--- config.mk ---
export PLATFORM = asap7
export DESIGN_NAME = game_phase_ctrl
export DESIGN_NICKNAME = d
export VERILOG_FILES = /design/src/rtl/game_pkg.sv /design/src/rtl/game_phase_ctrl_tick_gen.sv /design/src/rtl/game_phase_ctrl.sv
export SDC_FILE = /design/constraint.sdc
export NUM_CORES = 1
export LEC_CHECK = 0
export ABC_AREA = 1
export BUFFER_PORTS_ARGS = -buffer_cell BUFx2_ASAP7_75t_R
export CORE_ASPECT_RATIO = 1.5
export CORE_MARGIN = 1
export CORE_UTILIZATION = 60
export CORNER = TC
export CTS_BUF_LIST = BUFx8_ASAP7_75t_R
export CTS_CLUSTER_DIAMETER = 15
export DETAILED_ROUTE_END_ITERATION = 16
export GPL_TIMING_DRIVEN = 0
export HOLD_SLACK_MARGIN = 3.0
export PLACE_DENSITY = 0.81
export SLEW_MARGIN = 20
export SYNTH_ARGS = -nofsm -noshare
export SYNTH_HDL_FRONTEND = slang
export SYNTH_HIERARCHICAL = 1
export SYNTH_MINIMUM_KEEP_SIZE = 0
export SYNTH_SLANG_ARGS = --single-unit
--- constraint.sdc ---
# times in ps, capacitances in fF
create_clock -name clk -period 980 [get_ports clk]
set_input_delay 98 -clock clk [delete_from_list [all_inputs] [get_ports clk]]
set_output_delay 98 -clock clk [all_outputs]
set_load 2 [all_outputs]
--- src/rtl/game_pkg.sv ---
// ---------------------------------------------------------------------------
// game_pkg
// Shared definitions for the bunny game sequencer.
//   - phase_t : phase encodings driven on game_phase_ctrl.phase
//   - TIME_W, LIVES_W, CD_W : widths of the play timer, life counter and
//     countdown registers
//   - time_dec_sat / lives_dec_sat : conditional decrement that stops at 0
// ---------------------------------------------------------------------------
package game_pkg;

    localparam int TIME_W  = 7;
    localparam int LIVES_W = 2;
    localparam int CD_W    = 3;

    typedef enum logic [2:0] {
        PH_IDLE      = 3'd0,
        PH_COUNTDOWN = 3'd1,
        PH_PLAY      = 3'd2,
        PH_PAUSE     = 3'd3,
        PH_GAMEOVER  = 3'd4
    } phase_t;

    // Decrement the play timer when dec is set, never wrapping below zero.
    function automatic logic [TIME_W-1:0] time_dec_sat(
        input logic [TIME_W-1:0] value,
        input logic              dec
    );
        if (dec && (value != '0)) begin
            return value - TIME_W'(1);
        end
        return value;
    endfunction

    // Decrement the life counter when dec is set, never wrapping below zero.
    function automatic logic [LIVES_W-1:0] lives_dec_sat(
        input logic [LIVES_W-1:0] value,
        input logic               dec
    );
        if (dec && (value != '0)) begin
            return value - LIVES_W'(1);
        end
        return value;
    endfunction

endpackage

--- src/rtl/game_phase_ctrl_tick_gen.sv ---
// ---------------------------------------------------------------------------
// tick_gen
// Prescaler producing a one-cycle pulse every TICK_DIV enabled clocks.
// Ports:
//   clk  : system clock
//   rst  : asynchronous active-low reset, clears the count
//   en   : count advances only while high; otherwise the count holds
//   clr  : synchronous clear of the count (wins over en)
//   tick : high during the cycle in which the count is about to wrap, so a
//          consumer sampling it on the next edge sees exactly one pulse per
//          TICK_DIV enabled cycles
// ---------------------------------------------------------------------------
module tick_gen #(
    parameter int TICK_DIV = 50_000_000
) (
    input  logic clk,
    input  logic rst,
    input  logic en,
    input  logic clr,
    output logic tick
);

    localparam int CNT_W = (TICK_DIV > 1) ? $clog2(TICK_DIV) : 1;
    localparam logic [CNT_W-1:0] LAST = CNT_W'(TICK_DIV - 1);

    logic [CNT_W-1:0] count;

    // The tick is combinational so the sequencer can act on it in the very
    // edge where the count wraps; the first tick after a clear therefore
    // lands exactly TICK_DIV enabled edges later.
    assign tick = en && !clr && (count == LAST);

    // Count 0..TICK_DIV-1 while enabled, hold while disabled.
    always_ff @(posedge clk or negedge rst) begin
        if (!rst) begin
            count <= '0;
        end else if (clr) begin
            count <= '0;
        end else if (en) begin
            count <= (count == LAST) ? '0 : count + CNT_W'(1);
        end
    end

endmodule

--- src/rtl/game_phase_ctrl.sv ---
// ---------------------------------------------------------------------------
// game_phase_ctrl
// Central sequencer of the bunny game: IDLE -> COUNTDOWN -> PLAY <-> PAUSE,
// ending in GAMEOVER. Owns the 1-second timebase, countdown, play timer and
// life counter. All outputs come straight from flops.
// Ports:
//   clk       : system clock
//   rst       : asynchronous active-low reset
//   start     : start button level (synchronous to clk)
//   pause     : pause button level (synchronous to clk)
//   life_lost : one-cycle pulse, player lost a life
//   gamestart : high only in PLAY, gates the gameplay blocks
//   phase     : 0 IDLE, 1 COUNTDOWN, 2 PLAY, 3 PAUSE, 4 GAMEOVER
//   countdown : seconds remaining in COUNTDOWN, 0 elsewhere
//   time_left : play seconds remaining
//   lives     : lives remaining
//   game_over : high in GAMEOVER
//   tick_1s   : one-cycle pulse per elapsed second while running
// ---------------------------------------------------------------------------
module game_phase_ctrl
    import game_pkg::*;
#(
    parameter int TICK_DIV    = 50_000_000,
    parameter int COUNTDOWN_S = 3,
    parameter int PLAY_TIME_S = 60,
    parameter int LIVES_INIT  = 3
) (
    input  logic               clk,
    input  logic               rst,
    input  logic               start,
    input  logic               pause,
    input  logic               life_lost,
    output logic               gamestart,
    output logic [2:0]         phase,
    output logic [CD_W-1:0]    countdown,
    output logic [TIME_W-1:0]  time_left,
    output logic [LIVES_W-1:0] lives,
    output logic               game_over,
    output logic               tick_1s
);

    localparam logic [CD_W-1:0]    CD_LOAD    = CD_W'(COUNTDOWN_S);
    localparam logic [TIME_W-1:0]  TIME_LOAD  = TIME_W'(PLAY_TIME_S);
    localparam logic [LIVES_W-1:0] LIVES_LOAD = LIVES_W'(LIVES_INIT);

    phase_t state;

    logic start_d;
    logic pause_d;
    logic start_rise;
    logic pause_rise;

    logic tick;
    logic tick_en;
    logic tick_clr;

    logic [TIME_W-1:0]  time_next;
    logic [LIVES_W-1:0] lives_next;

    assign start_rise = start & ~start_d;
    assign pause_rise = pause & ~pause_d;

    // The timebase only runs while counting down or playing; it restarts on
    // the way into COUNTDOWN so every game begins on a full second.
    assign tick_en  = (state == PH_COUNTDOWN) || (state == PH_PLAY);
    assign tick_clr = (state == PH_IDLE) && start_rise;

    tick_gen #(
        .TICK_DIV (TICK_DIV)
    ) u_tick_gen (
        .clk  (clk),
        .rst  (rst),
        .en   (tick_en),
        .clr  (tick_clr),
        .tick (tick)
    );

    // Candidate PLAY counter values: a tick and a life loss in the same cycle
    // both take effect before the GAMEOVER/PAUSE decision is made.
    always_comb begin
        time_next  = time_dec_sat(time_left, tick);
        lives_next = lives_dec_sat(lives, life_lost);
    end

    // Button history for rising-edge detection; a held button fires once.
    always_ff @(posedge clk or negedge rst) begin
        if (!rst) begin
            start_d <= 1'b0;
            pause_d <= 1'b0;
        end else begin
            start_d <= start;
            pause_d <= pause;
        end
    end

    // Phase sequencer with all game-visible outputs registered alongside it.
    always_ff @(posedge clk or negedge rst) begin
        if (!rst) begin
            state     <= PH_IDLE;
            gamestart <= 1'b0;
            countdown <= '0;
            time_left <= TIME_LOAD;
            lives     <= LIVES_LOAD;
            game_over <= 1'b0;
            tick_1s   <= 1'b0;
        end else begin
            tick_1s <= tick;
            case (state)
                PH_IDLE: begin
                    if (start_rise) begin
                        state     <= PH_COUNTDOWN;
                        countdown <= CD_LOAD;
                        time_left <= TIME_LOAD;
                        lives     <= LIVES_LOAD;
                    end
                end

                // The tick that would show 0 hands over to PLAY instead.
                PH_COUNTDOWN: begin
                    if (tick) begin
                        if (countdown <= CD_W'(1)) begin
                            state     <= PH_PLAY;
                            countdown <= '0;
                            gamestart <= 1'b1;
                        end else begin
                            countdown <= countdown - CD_W'(1);
                        end
                    end
                end

                // Running out of time or lives beats a simultaneous pause.
                PH_PLAY: begin
                    time_left <= time_next;
                    lives     <= lives_next;
                    if ((time_next == '0) || (lives_next == '0)) begin
                        state     <= PH_GAMEOVER;
                        gamestart <= 1'b0;
                        game_over <= 1'b1;
                    end else if (pause_rise) begin
                        state     <= PH_PAUSE;
                        gamestart <= 1'b0;
                    end
                end

                // Counters stay frozen; abort to IDLE keeps them as they are
                // until the next start reloads them.
                PH_PAUSE: begin
                    if (pause_rise) begin
                        state     <= PH_PLAY;
                        gamestart <= 1'b1;
                    end else if (start_rise) begin
                        state <= PH_IDLE;
                    end
                end

                PH_GAMEOVER: begin
                    if (start_rise) begin
                        state     <= PH_IDLE;
                        game_over <= 1'b0;
                    end
                end

                // Encodings 5..7 are unreachable; fall back to IDLE.
                default: begin
                    state     <= PH_IDLE;
                    gamestart <= 1'b0;
                    game_over <= 1'b0;
                    countdown <= '0;
                end
            endcase
        end
    end

    assign phase = state;

endmodule

==> flow_summary.ini, run 1 <==
[run_status]
status = completed

[sta]
slew_headroom_pct = 30.0
finalCriticalPeriod_ps = 483
worst_pin_slew_ps = 224
slew_limit_fails = 0
achievable-frequency_ghz = 2.07
setup_violations = 0
fin_crit_sh_pct = 49.3
setup_tns_ps = 0
setup_repair_after_global_routing_missed_its_margin = false
finalClockSkew_ps = 2.79
final-hold-violation-count = 0

[placed_design]
placement.cell_area_um2 = 55.8
gp_congestion = 0.568
placedCellCount = 541
placement.io_buffers = 22
post-dp-hpwl_um = 698

[power]
cell_internal_pwr_mw = 0.121
p_clk_share_pct = 16.0
power.share.switching_pct = 46.6
worst_ir_drop_vdd_mv = 1.82
power_mw = 0.226
pwr_density_cell_nw_per_um2 = 3990
switching_power_mw = 0.106
fraction_of_power_consumed_by_sequential_logic_pct = 33.2
comb_power_share_pct = 50.9
cellLeakagePower_nw = 39.8

[synthesis]
synthesis.yosys.warnings = 33
avgSynthCellArea_um2 = 0.127
dominantRegCellSynth = DFFASRHQNx1
synth_most_common_cell = NOR2x1
synth_async_sr_flop_share_pct = 100
mappedNetlistArea_um2 = 49.8
ys_seq_elements = 46
yosysUniqueCellTypes = 30
sequential_fraction_of_the_synthesis_area_pct = 35.0
yosys-top-cells-area = DFFASRHQNx1 35%, NOR2x1 12%, NAND2x1 8.6%
netlist.area_leader.share_pct = 35.0
synth_cells = 393
synth_top_cells_by_count = 70 x NOR2x1, 52 x INVx1, 49 x NAND2x1, 46 x DFFASRHQNx1, 21 x OAI21x1
synth_largest_area_cell = DFFASRHQNx1

[layout]
insertedDiodeCount = 0
area_growth_syn_to_layout_pct = 13.9
num-fill-cells = 464
stdcell_count = 548
final_area_um2 = 56.8
num-nets-final = 471
final_layout_size_suffix_gt1_share_pct = 22.3

[floorplanning]
placeableCoreArea_um2 = 81.9
die_area_um2 = 124
die_width_um = 9.44
initial_utilization_pct = 60.9
std_cell_rows = 41
chipHeight_um = 13.2
boundaryPins = 23

[routing]
drt_iter0_markers = 33
detail_route.vias_per_cell = 6.05
drcViolationCount = 0
detail-route-antenna-nets = 0
drt_wl_total_um = 871
wirelength_per_cell_um = 1.59
firstDrtPassIters = 2
routed-via-count = 3314

[cts]
cts.clk_slew.worst_paths_ps = 17
number_of_h_tree_levels = 2
cts.repair.resized = 0
post_cts.repair.setup_buffers = 0
clock-sinks = 46
quantity_of_hold_fixing_buffers_added_after_cts = 0
cts-buffers-inserted = 5
tritoncts = done
cts-root-to-sink-buffers = 2
cts_root_buffer = BUFx8
worst_skew_pair.late_latency_ps = 49

[setup_path]
critPathArrivalTime_ps = 529
timing_worst_setup_path_type = flip-flop to flip-flop
critical_path_required_ps = 1025
rr_worst_depth = 17
startpoint_type = flip-flop
regToRegSetupSlack_ps = 497
worst-path-max-fanout = 7
reg2reg_to = phase[0]
timing.critical_path.to_type = flip-flop
r2r_start = phase[2]

[hold_path]
start_point_of_the_worst_min_delay_path = pause
timing.hold.worst_endpoint = pause_d
worst_hold_path.num_cells = 1
hold_class = input port to flip-flop

[global_route]
grtUsageTotal_pct = 9.06
grt_start_max_net_pins = 47
grt_pass1_vias = 3183
grt-ovfl-total = 0
grt_first_pass_wirelength_um = 1450

[flow_run]
max_cap_viols = 0
[cells in the final DEF (no fill, tap or decap)]
cell type    netlist  final
INVx2              6      8
OAI22x1            1      1
AND2x2            18     18
NAND3x1            7      7
BUFx2              2     24
NOR2x1            70     70
NAND2x2           12     12
NOR2x2             8      8
TIEHIx1            2     46
BUFx4f             3      3
AO21x1            19     19
OR4x1              1      1
OA211x2            1      1
XOR2x2             6      6
AO32x1             1      1
BUFx3              3      3
OAI21x1           21     21
INVx4              1      1
DFFASRHQNx1       46     46
OR3x1              6      6
AND4x1             3      3
XNOR2x2            4      4
NAND2x1           49     49
BUFx8              0      5
OA21x2            10     10
AND3x1            13     13
BUFx6f             1      1
NOR3x1             7      7
INVx1             52     52
AOI21x1           17     17
AO22x1             3      3
[logic make-up (layout without fill, tap and decap cells)]
group,Yosys count,after routing,synth area share [%]
flip-flops,46,46,35.0
AND/OR/NAND/NOR,194,194,38.5
other,2,46,0.175
AO/OA/AOI/OAI,73,73,15.8
XOR/XNOR,10,10,3.22
buffers and inverters,68,97,7.25
[stage by stage]
stage | hold WS, ps | setup WS, ps | utilization, %
global route | 48.0 | 478 | 69.3
floorplan | 64.7 | 548 | -
detailed placement | 67.8 | 502 | 68.1
global placement | 67.7 | 505 | 68.1
CTS | 49.9 | 500 | 69.3
finish | 50.3 | 497 | 69.3
[worst max-delay path, stage by stage (launching register included)]
cell and delay (ps):
DFFASRHQNx1 80, NAND2x1 46, NOR2x1 22, INVx1 32
NAND2x1 16, BUFx4f 27, NAND2x1 19, NOR2x1 19
INVx1 26, NOR2x1 21, NAND2x1 21, AOI21x1 16
NAND2x2 18, NOR3x1 14, AOI21x1 32, AOI21x1 28
NAND3x1 25, NAND2x1 10
[layer usage]
layer	GRT usage (%)	vias up	wire, um
M5	2.90	0	23
M7	0	-	0
M3	21.9	117	527
M4	2.10	19	49
M2	16.4	1850	271
M1	-	1328	-
M6	0	0	0
[sequential cells by signal, indices dropped and copies added, names as in the netlist]
| signal | cells |
|---|---|
| lives | 2 |
| countdown | 3 |
| phase | 3 |
| pause_d | 1 |
| start_d | 1 |
| gamestart | 1 |
| time_left | 7 |
| game_over | 1 |
| u_tick_gen/count | 26 |
| tick_1s | 1 |
[worst max path at each step]
stage / from / endpoint / slack (ps)
floorplan: phase[2] / phase[1] / 548
global placement: phase[2] / phase[1] / 505
detailed placement: phase[2] / phase[1] / 502
CTS: phase[2] / phase[0] / 500
global route: phase[2] / phase[0] / 478
finish: phase[2] / phase[0] / 497
[cell type report]
cell class / instances / area (um2) / area share (%)
tap: 82 / 2.39 / 4.21
multi-input combinational: 277 / 28.7 / 50.6
buffer: 9 / 0.904 / 1.59
timing repair buffer: 22 / 1.60 / 2.83
clock buffer: 5 / 0.875 / 1.54
inverter: 59 / 2.71 / 4.78
clock inverter: 2 / 0.117 / 0.205
sequential: 46 / 17.4 / 30.7
tie: 46 / 2.01 / 3.54
[power by group through the flow]
stage                     Combinational (mW)  Clock (mW)  Sequential, mW
after floorplan                       0.0985           0          0.0741
after CTS                              0.115      0.0366          0.0751
after global routing                   0.121      0.0383          0.0761
final                                  0.115      0.0362          0.0750
after global placement                 0.114           0          0.0759
after detailed placement               0.115           0          0.0762
Note: power is estimated with default switching activity, not from simulation.
==> run 2, diff against run 1 <==
==> constraint.sdc (replaced) <==
# times in ps, capacitances in fF
create_clock -name clk -period 450 [get_ports clk]
set_input_delay 45 -clock clk [delete_from_list [all_inputs] [get_ports clk]]
set_output_delay 45 -clock clk [all_outputs]
set_load 2 [all_outputs]
==> flow_summary.ini, run 2 (synthesis gave the netlist of run 1 again) <==
[run_status]
status = completed

[cts]
cts-root-to-sink-buffers = 2
clock-sinks = 46
worst_skew_pair.late_latency_ps = 50
tritoncts = done
cts_root_buffer = BUFx8
cts-buffers-inserted = 5
number_of_h_tree_levels = 2
cts.clk_slew.worst_paths_ps = 18

[global_route]
grt_start_max_net_pins = 47
grt_first_pass_wirelength_um = 1460
grt-ovfl-total = 0
grtUsageTotal_pct = 9.08
grt_pass1_vias = 3198

[power]
comb_power_share_pct = 52.1
fraction_of_power_consumed_by_sequential_logic_pct = 32.3
cellLeakagePower_nw = 41.8
pwr_density_cell_nw_per_um2 = 8730
worst_ir_drop_vdd_mv = 4.12
power.share.switching_pct = 46.2
cell_internal_pwr_mw = 0.272
p_clk_share_pct = 15.6
switching_power_mw = 0.234

[floorplanning]
initial_utilization_pct = 60.9
die_width_um = 9.44
chipHeight_um = 13.2
die_area_um2 = 124
boundaryPins = 23
placeableCoreArea_um2 = 81.9
std_cell_rows = 41

[setup_path]
startpoint_type = flip-flop
worst-path-max-fanout = 7
critical_path_required_ps = 483
critPathArrivalTime_ps = 472
timing.critical_path.to_type = flip-flop
timing_worst_setup_path_type = flip-flop to flip-flop

[flow_run]
max_cap_viols = 0

[layout]
final_area_um2 = 57.9
biggestRegsByFlops = u_tick_gen/count (26), time_left (7)
number_of_flip_flops_under_the_largest_register_name = 26
finish.utilization_pct = 70.7
stdcell_count = 560
final_layout_size_suffix_gt1_share_pct = 25.1
area_growth_syn_to_layout_pct = 16.1
largest-register = u_tick_gen/count
mostFrequentLayoutCell = NOR2x1
num-nets-final = 483
most_frequent_cells_in_the_layout = 70 x NOR2x1, 49 x INVx1, 48 x NAND2x1, 46 x DFFASRHQNx1, 46 x TIEHIx1
insertedDiodeCount = 0

[routing]
firstDrtPassIters = 4
wirelength_per_cell_um = 1.59
detail-route-antenna-nets = 0
drcViolationCount = 0
drt_wl_total_um = 890
detail_route.vias_per_cell = 6.02
routed-via-count = 3373
drt_iter0_markers = 41

[placed_design]
placement.cell_area_um2 = 55.8
placedCellCount = 541
post-dp-hpwl_um = 698
placement.io_buffers = 22
gp_congestion = 0.568

[sta]
slew_limit_fails = 0
final-hold-violation-count = 0
worst_pin_slew_ps = 218
setup_violations = 0
fin_crit_sh_pct = 97.5
finalCriticalPeriod_ps = 439
slew_headroom_pct = 32.0
achievable-frequency_ghz = 2.28
finalClockSkew_ps = 3.17

[hold_path]
hold_class = input port to flip-flop
==> run 2: cell count changes in the layout (fill, tap and decap cells not counted), sizes merged <==
| cell | before | now |
|---|---|---|
| BUF | 36 | 48 |
==> run 2: metrics by stage <==
stage	power [mW]	setup TNS [ps]	hold slack (ps)	setup slack [ps]
global route	0.526	-8.68	12.0	-4.06
global placement	0.413	-83.3	51.7	-25.4
floorplan	0.376	0	18.3	17.9
CTS	0.500	0	13.6	0.552
detailed placement	0.416	-93.5	51.9	-27.9
finish	0.505	0	13.8	11.4
==> run 2: path summary, 6_finish.rpt <==
path,to,slack [ps],cells past startpoint,from
worst max-delay path,phase[1],11,16,phase[0]
worst min-delay path,pause_d,14,2,pause
max in group asynchronous,time_left[4],320,1,rst
worst min register to register,gamestart,68,3,gamestart
worst max register to register,phase[1],11,16,phase[0]
min in group asynchronous,u_tick_gen/count[22],35,1,rst
==> run 2: layer usage <==
layer / wire length, um / share of wire, % / global-route usage (%) / vias up
M4: 52 / 5.8 / 2.07 / 19
M1: - / - / - / 1352
M2: 283 / 32 / 16.6 / 1872
M3: 530 / 60 / 21.9 / 130
M5: 23 / 2.6 / 2.90 / 0
M7: 0 / 0 / 0 / -
M6: 0 / 0 / 0 / 0
==> run 2: timing repair <==
action | 4_1_cts | 5_1_grt
pin swaps | 1 | 5
gates resized for setup | 2 | 2
hold buffers | 2 | 0
setup buffers | 3 | 7
setup endpoints to repair | 4 | 4
cloned | 0 | 0
endpoints found under the hold margin | 2 | 0
==> run 2: cell type report <==
class,instances,area (um2)
Clock inverter,2,0.117
Inverter,59,2.76
Clock buffer,5,0.875
Buffer,9,0.904
Timing Repair Buffer,34,2.62
Multi-Input combinational cell,277,28.8
Tap cell,82,2.39
Tie cell,46,2.01
Fill cell,463,24.0
Sequential cell,46,17.4
==> run 2: critical path, cell delays in order, from the launching register on <==
cell         delay (ps)
DFFASRHQNx1          83
NAND2x2              31
NOR2x1               20
INVx2                17
NAND2x1              12
BUFx4f               26
NAND2x1              19
NOR2x1               21
NAND3x1              26
AOI21x1              25
NAND2x2              24
NAND2x2              14
NOR3x1               14
AOI21x1              22
AOI21x1              31
NAND2x1              16
OAI21x1              13
==> run 2: power groups by stage <==
stage          clock network [mW]  logic (mW)  registers, mW
5_1_grt                    0.0834       0.277          0.165
6_report                   0.0787       0.264          0.163
4_1_cts                    0.0797       0.257          0.163
3_3_place_gp                    0       0.248          0.165
3_5_place_dp                    0       0.250          0.166
2_1_floorplan                   0       0.214          0.161
==> run 3, diff against run 2 <==
--- a/config.mk
+++ b/config.mk
@@ -9,14 +9,14 @@
 export BUFFER_PORTS_ARGS = -buffer_cell BUFx2_ASAP7_75t_R
 export CORE_ASPECT_RATIO = 1.5
 export CORE_MARGIN = 1
-export CORE_UTILIZATION = 60
+export CORE_UTILIZATION = 50
 export CORNER = TC
 export CTS_BUF_LIST = BUFx8_ASAP7_75t_R
 export CTS_CLUSTER_DIAMETER = 15
 export DETAILED_ROUTE_END_ITERATION = 16
 export GPL_TIMING_DRIVEN = 0
 export HOLD_SLACK_MARGIN = 3.0
-export PLACE_DENSITY = 0.81
+export PLACE_DENSITY = 0.7
 export SLEW_MARGIN = 20
 export SYNTH_ARGS = -nofsm -noshare
 export SYNTH_HDL_FRONTEND = slang
==> flow_summary.ini, run 3 (synthesis gave the netlist of run 1 again) <==
[routing]
detail-route-antenna-nets = 0
m4WireLength_um = 45
firstDrtPassIters = 2
routed-via-count = 3393
wirelength_per_cell_um = 1.56
maxUsedRoutingLayer = M5
drt_iter0_markers = 29
drt_wl_total_um = 903
detail_route.vias_per_cell = 5.87
drcViolationCount = 0
length_of_routed_m3_wiring_um = 551
post_route_m2_wirelength_um = 290

[floorplanning]
std_cell_rows = 44
die_width_um = 10.2
chipHeight_um = 14.2
die_area_um2 = 144
placeableCoreArea_um2 = 96.2
initial_utilization_pct = 51.8
boundaryPins = 23

[setup_path]
timing.critical_path.max_delay_family = simple AND/OR/NAND/NOR gates
critical_path.slowest_cell = DFFASRHQNx1
timing.critical_path.to_type = flip-flop
startpoint_type = flip-flop
critPathMaxStageDelay_ps = 80
critPathArrivalTime_ps = 471
worstPathCellList = NAND2x2 > NOR2x1 > INVx2 > NAND2x1 > BUFx4f > NAND2x1 > NOR2x1 > NAND3x1 > AOI21x1 > NAND2x2 > NAND2x2 > NOR3x1 > AOI21x1 > AOI21x1 > NAND2x1 > OAI21x1
timing.critical_path.buf_inv = 2
timing_worst_setup_path_type = flip-flop to flip-flop
critical_path_required_ps = 482
worst-path-max-fanout = 7

[cts]
worst_skew_pair.late_latency_ps = 49
cts.clk_slew.worst_paths_ps = 17
cts_root_buffer = BUFx8
number_of_h_tree_levels = 2
cts-buffers-inserted = 5
tritoncts = done
cts-root-to-sink-buffers = 2
clock-sinks = 46

[layout]
number_of_flip_flops_under_the_largest_register_name = 26
most_frequent_cells_in_the_layout = 69 x NOR2x1, 49 x INVx1, 48 x NAND2x1, 46 x DFFASRHQNx1, 46 x TIEHIx1
final_area_um2 = 59.3
mostFrequentLayoutCell = NOR2x1
multiInputGateArea_um2 = 28.8
biggestRegsByFlops = u_tick_gen/count (26), time_left (7)
sequential_cell_area_um2 = 17.4
num-nets-final = 495
stdcell_count = 578
area_growth_syn_to_layout_pct = 19.0
largest-register = u_tick_gen/count
num-fill-cells = 568
insertedDiodeCount = 0
final_layout_size_suffix_gt1_share_pct = 27.1

[global_route]
grt_pass1_vias = 3266
grt_start_max_net_pins = 47
grt_first_pass_wirelength_um = 1480
grt-ovfl-total = 0
grtUsageTotal_pct = 8.20

[placed_design]
gp_congestion = 0.546
post-dp-hpwl_um = 709
placement.cell_area_um2 = 55.9
placement.io_buffers = 22
pre_cts_slack_ps = -27.5
placedCellCount = 547

[hold_path]
hold_class = input port to flip-flop

[run_status]
status = completed

[sta]
slew_limit_fails = 0
achievable-frequency_ghz = 2.28
hold_slack_ps = 14.5
finalClockSkew_ps = 2.68
worst_pin_slew_ps = 236
fin_crit_sh_pct = 97.4
setup_violations = 0
finalCriticalPeriod_ps = 438
slew_headroom_pct = 26.2
timing.final.ws_setup_ps = 11.7
final-hold-violation-count = 0

[power]
pwr_density_cell_nw_per_um2 = 8910
cellLeakagePower_nw = 44.1
worst_ir_drop_vdd_mv = 3.14

[flow_run]
max_cap_viols = 0
[run 3: cell types whose count changed in the layout (fill, tap and decap cells not counted), sizes merged]
cell / previous run / this run
INV: 61 / 60
BUF: 48 / 61
[run 3: layout make-up]
| type | instances | area share, % |
|---|---|---|
| Buffer | 9 | 1.52 |
| Clock buffer | 6 | 1.77 |
| Clock inverter | 1 | 0.123 |
| Inverter | 59 | 4.65 |
| Multi-Input combinational cell | 277 | 48.6 |
| Sequential cell | 46 | 29.4 |
| Tap cell | 88 | 4.33 |
| Tie cell | 46 | 3.39 |
| Timing Repair Buffer | 46 | 6.20 |
[run 3: metal layers]
metal,up-vias,GRT usage (%)
M1,1376,-
M5,0,2.05
M4,19,2.05
M7,-,0
M6,0,0
M3,113,20.6
M2,1885,14.2
[run 3: timing repair]
item                                    4_1_cts  5_1_grt
pin swaps                                     0        8
gates resized for setup                       2        3
setup buffers                                 4       18
endpoints found under the hold margin         2        0
endpoints found under the setup margin        4        4
hold buffers                                  2        0
[run 3: worst reg2reg max path: stages, from the launching register on]
cell and delay (ps):
DFFASRHQNx1 80, NAND2x2 33, NOR2x1 24, INVx2 16
NAND2x1 12, BUFx4f 26, NAND2x1 21, NOR2x1 21
NAND3x1 22, AOI21x1 26, NAND2x2 28, NAND2x2 15
NOR3x1 15, AOI21x1 23, AOI21x1 31, NAND2x1 16
OAI21x1 13
[run 3: path summary, 6_finish.rpt]
kind	from	end	slack [ps]	cells after the start
setup / recovery	phase[0]	phase[1]	12	16
hold / removal	pause	pause_d	15	2
min in group asynchronous	rst	u_tick_gen/count[16]	27	1
max in group asynchronous	rst	lives[1]	312	1
hold reg to reg	gamestart	gamestart	68	3
setup reg to reg	phase[0]	phase[1]	12	16
[run 3: metrics by stage]
stage	total power [mW]	TNS, ps	util, %
detailed placement	0.417	-94.6	58.1
global route	0.550	-5.39	61.6
finish	0.529	0	61.6
floorplan	0.376	0	-
CTS	0.511	0	59.9
global placement	0.414	-92.9	58.1
[run 3: where the power goes]
part	switching, mW	internal, mW
Combinational	0.166	0.116
Clock	0.0393	0.0463
Sequential	0.0322	0.129
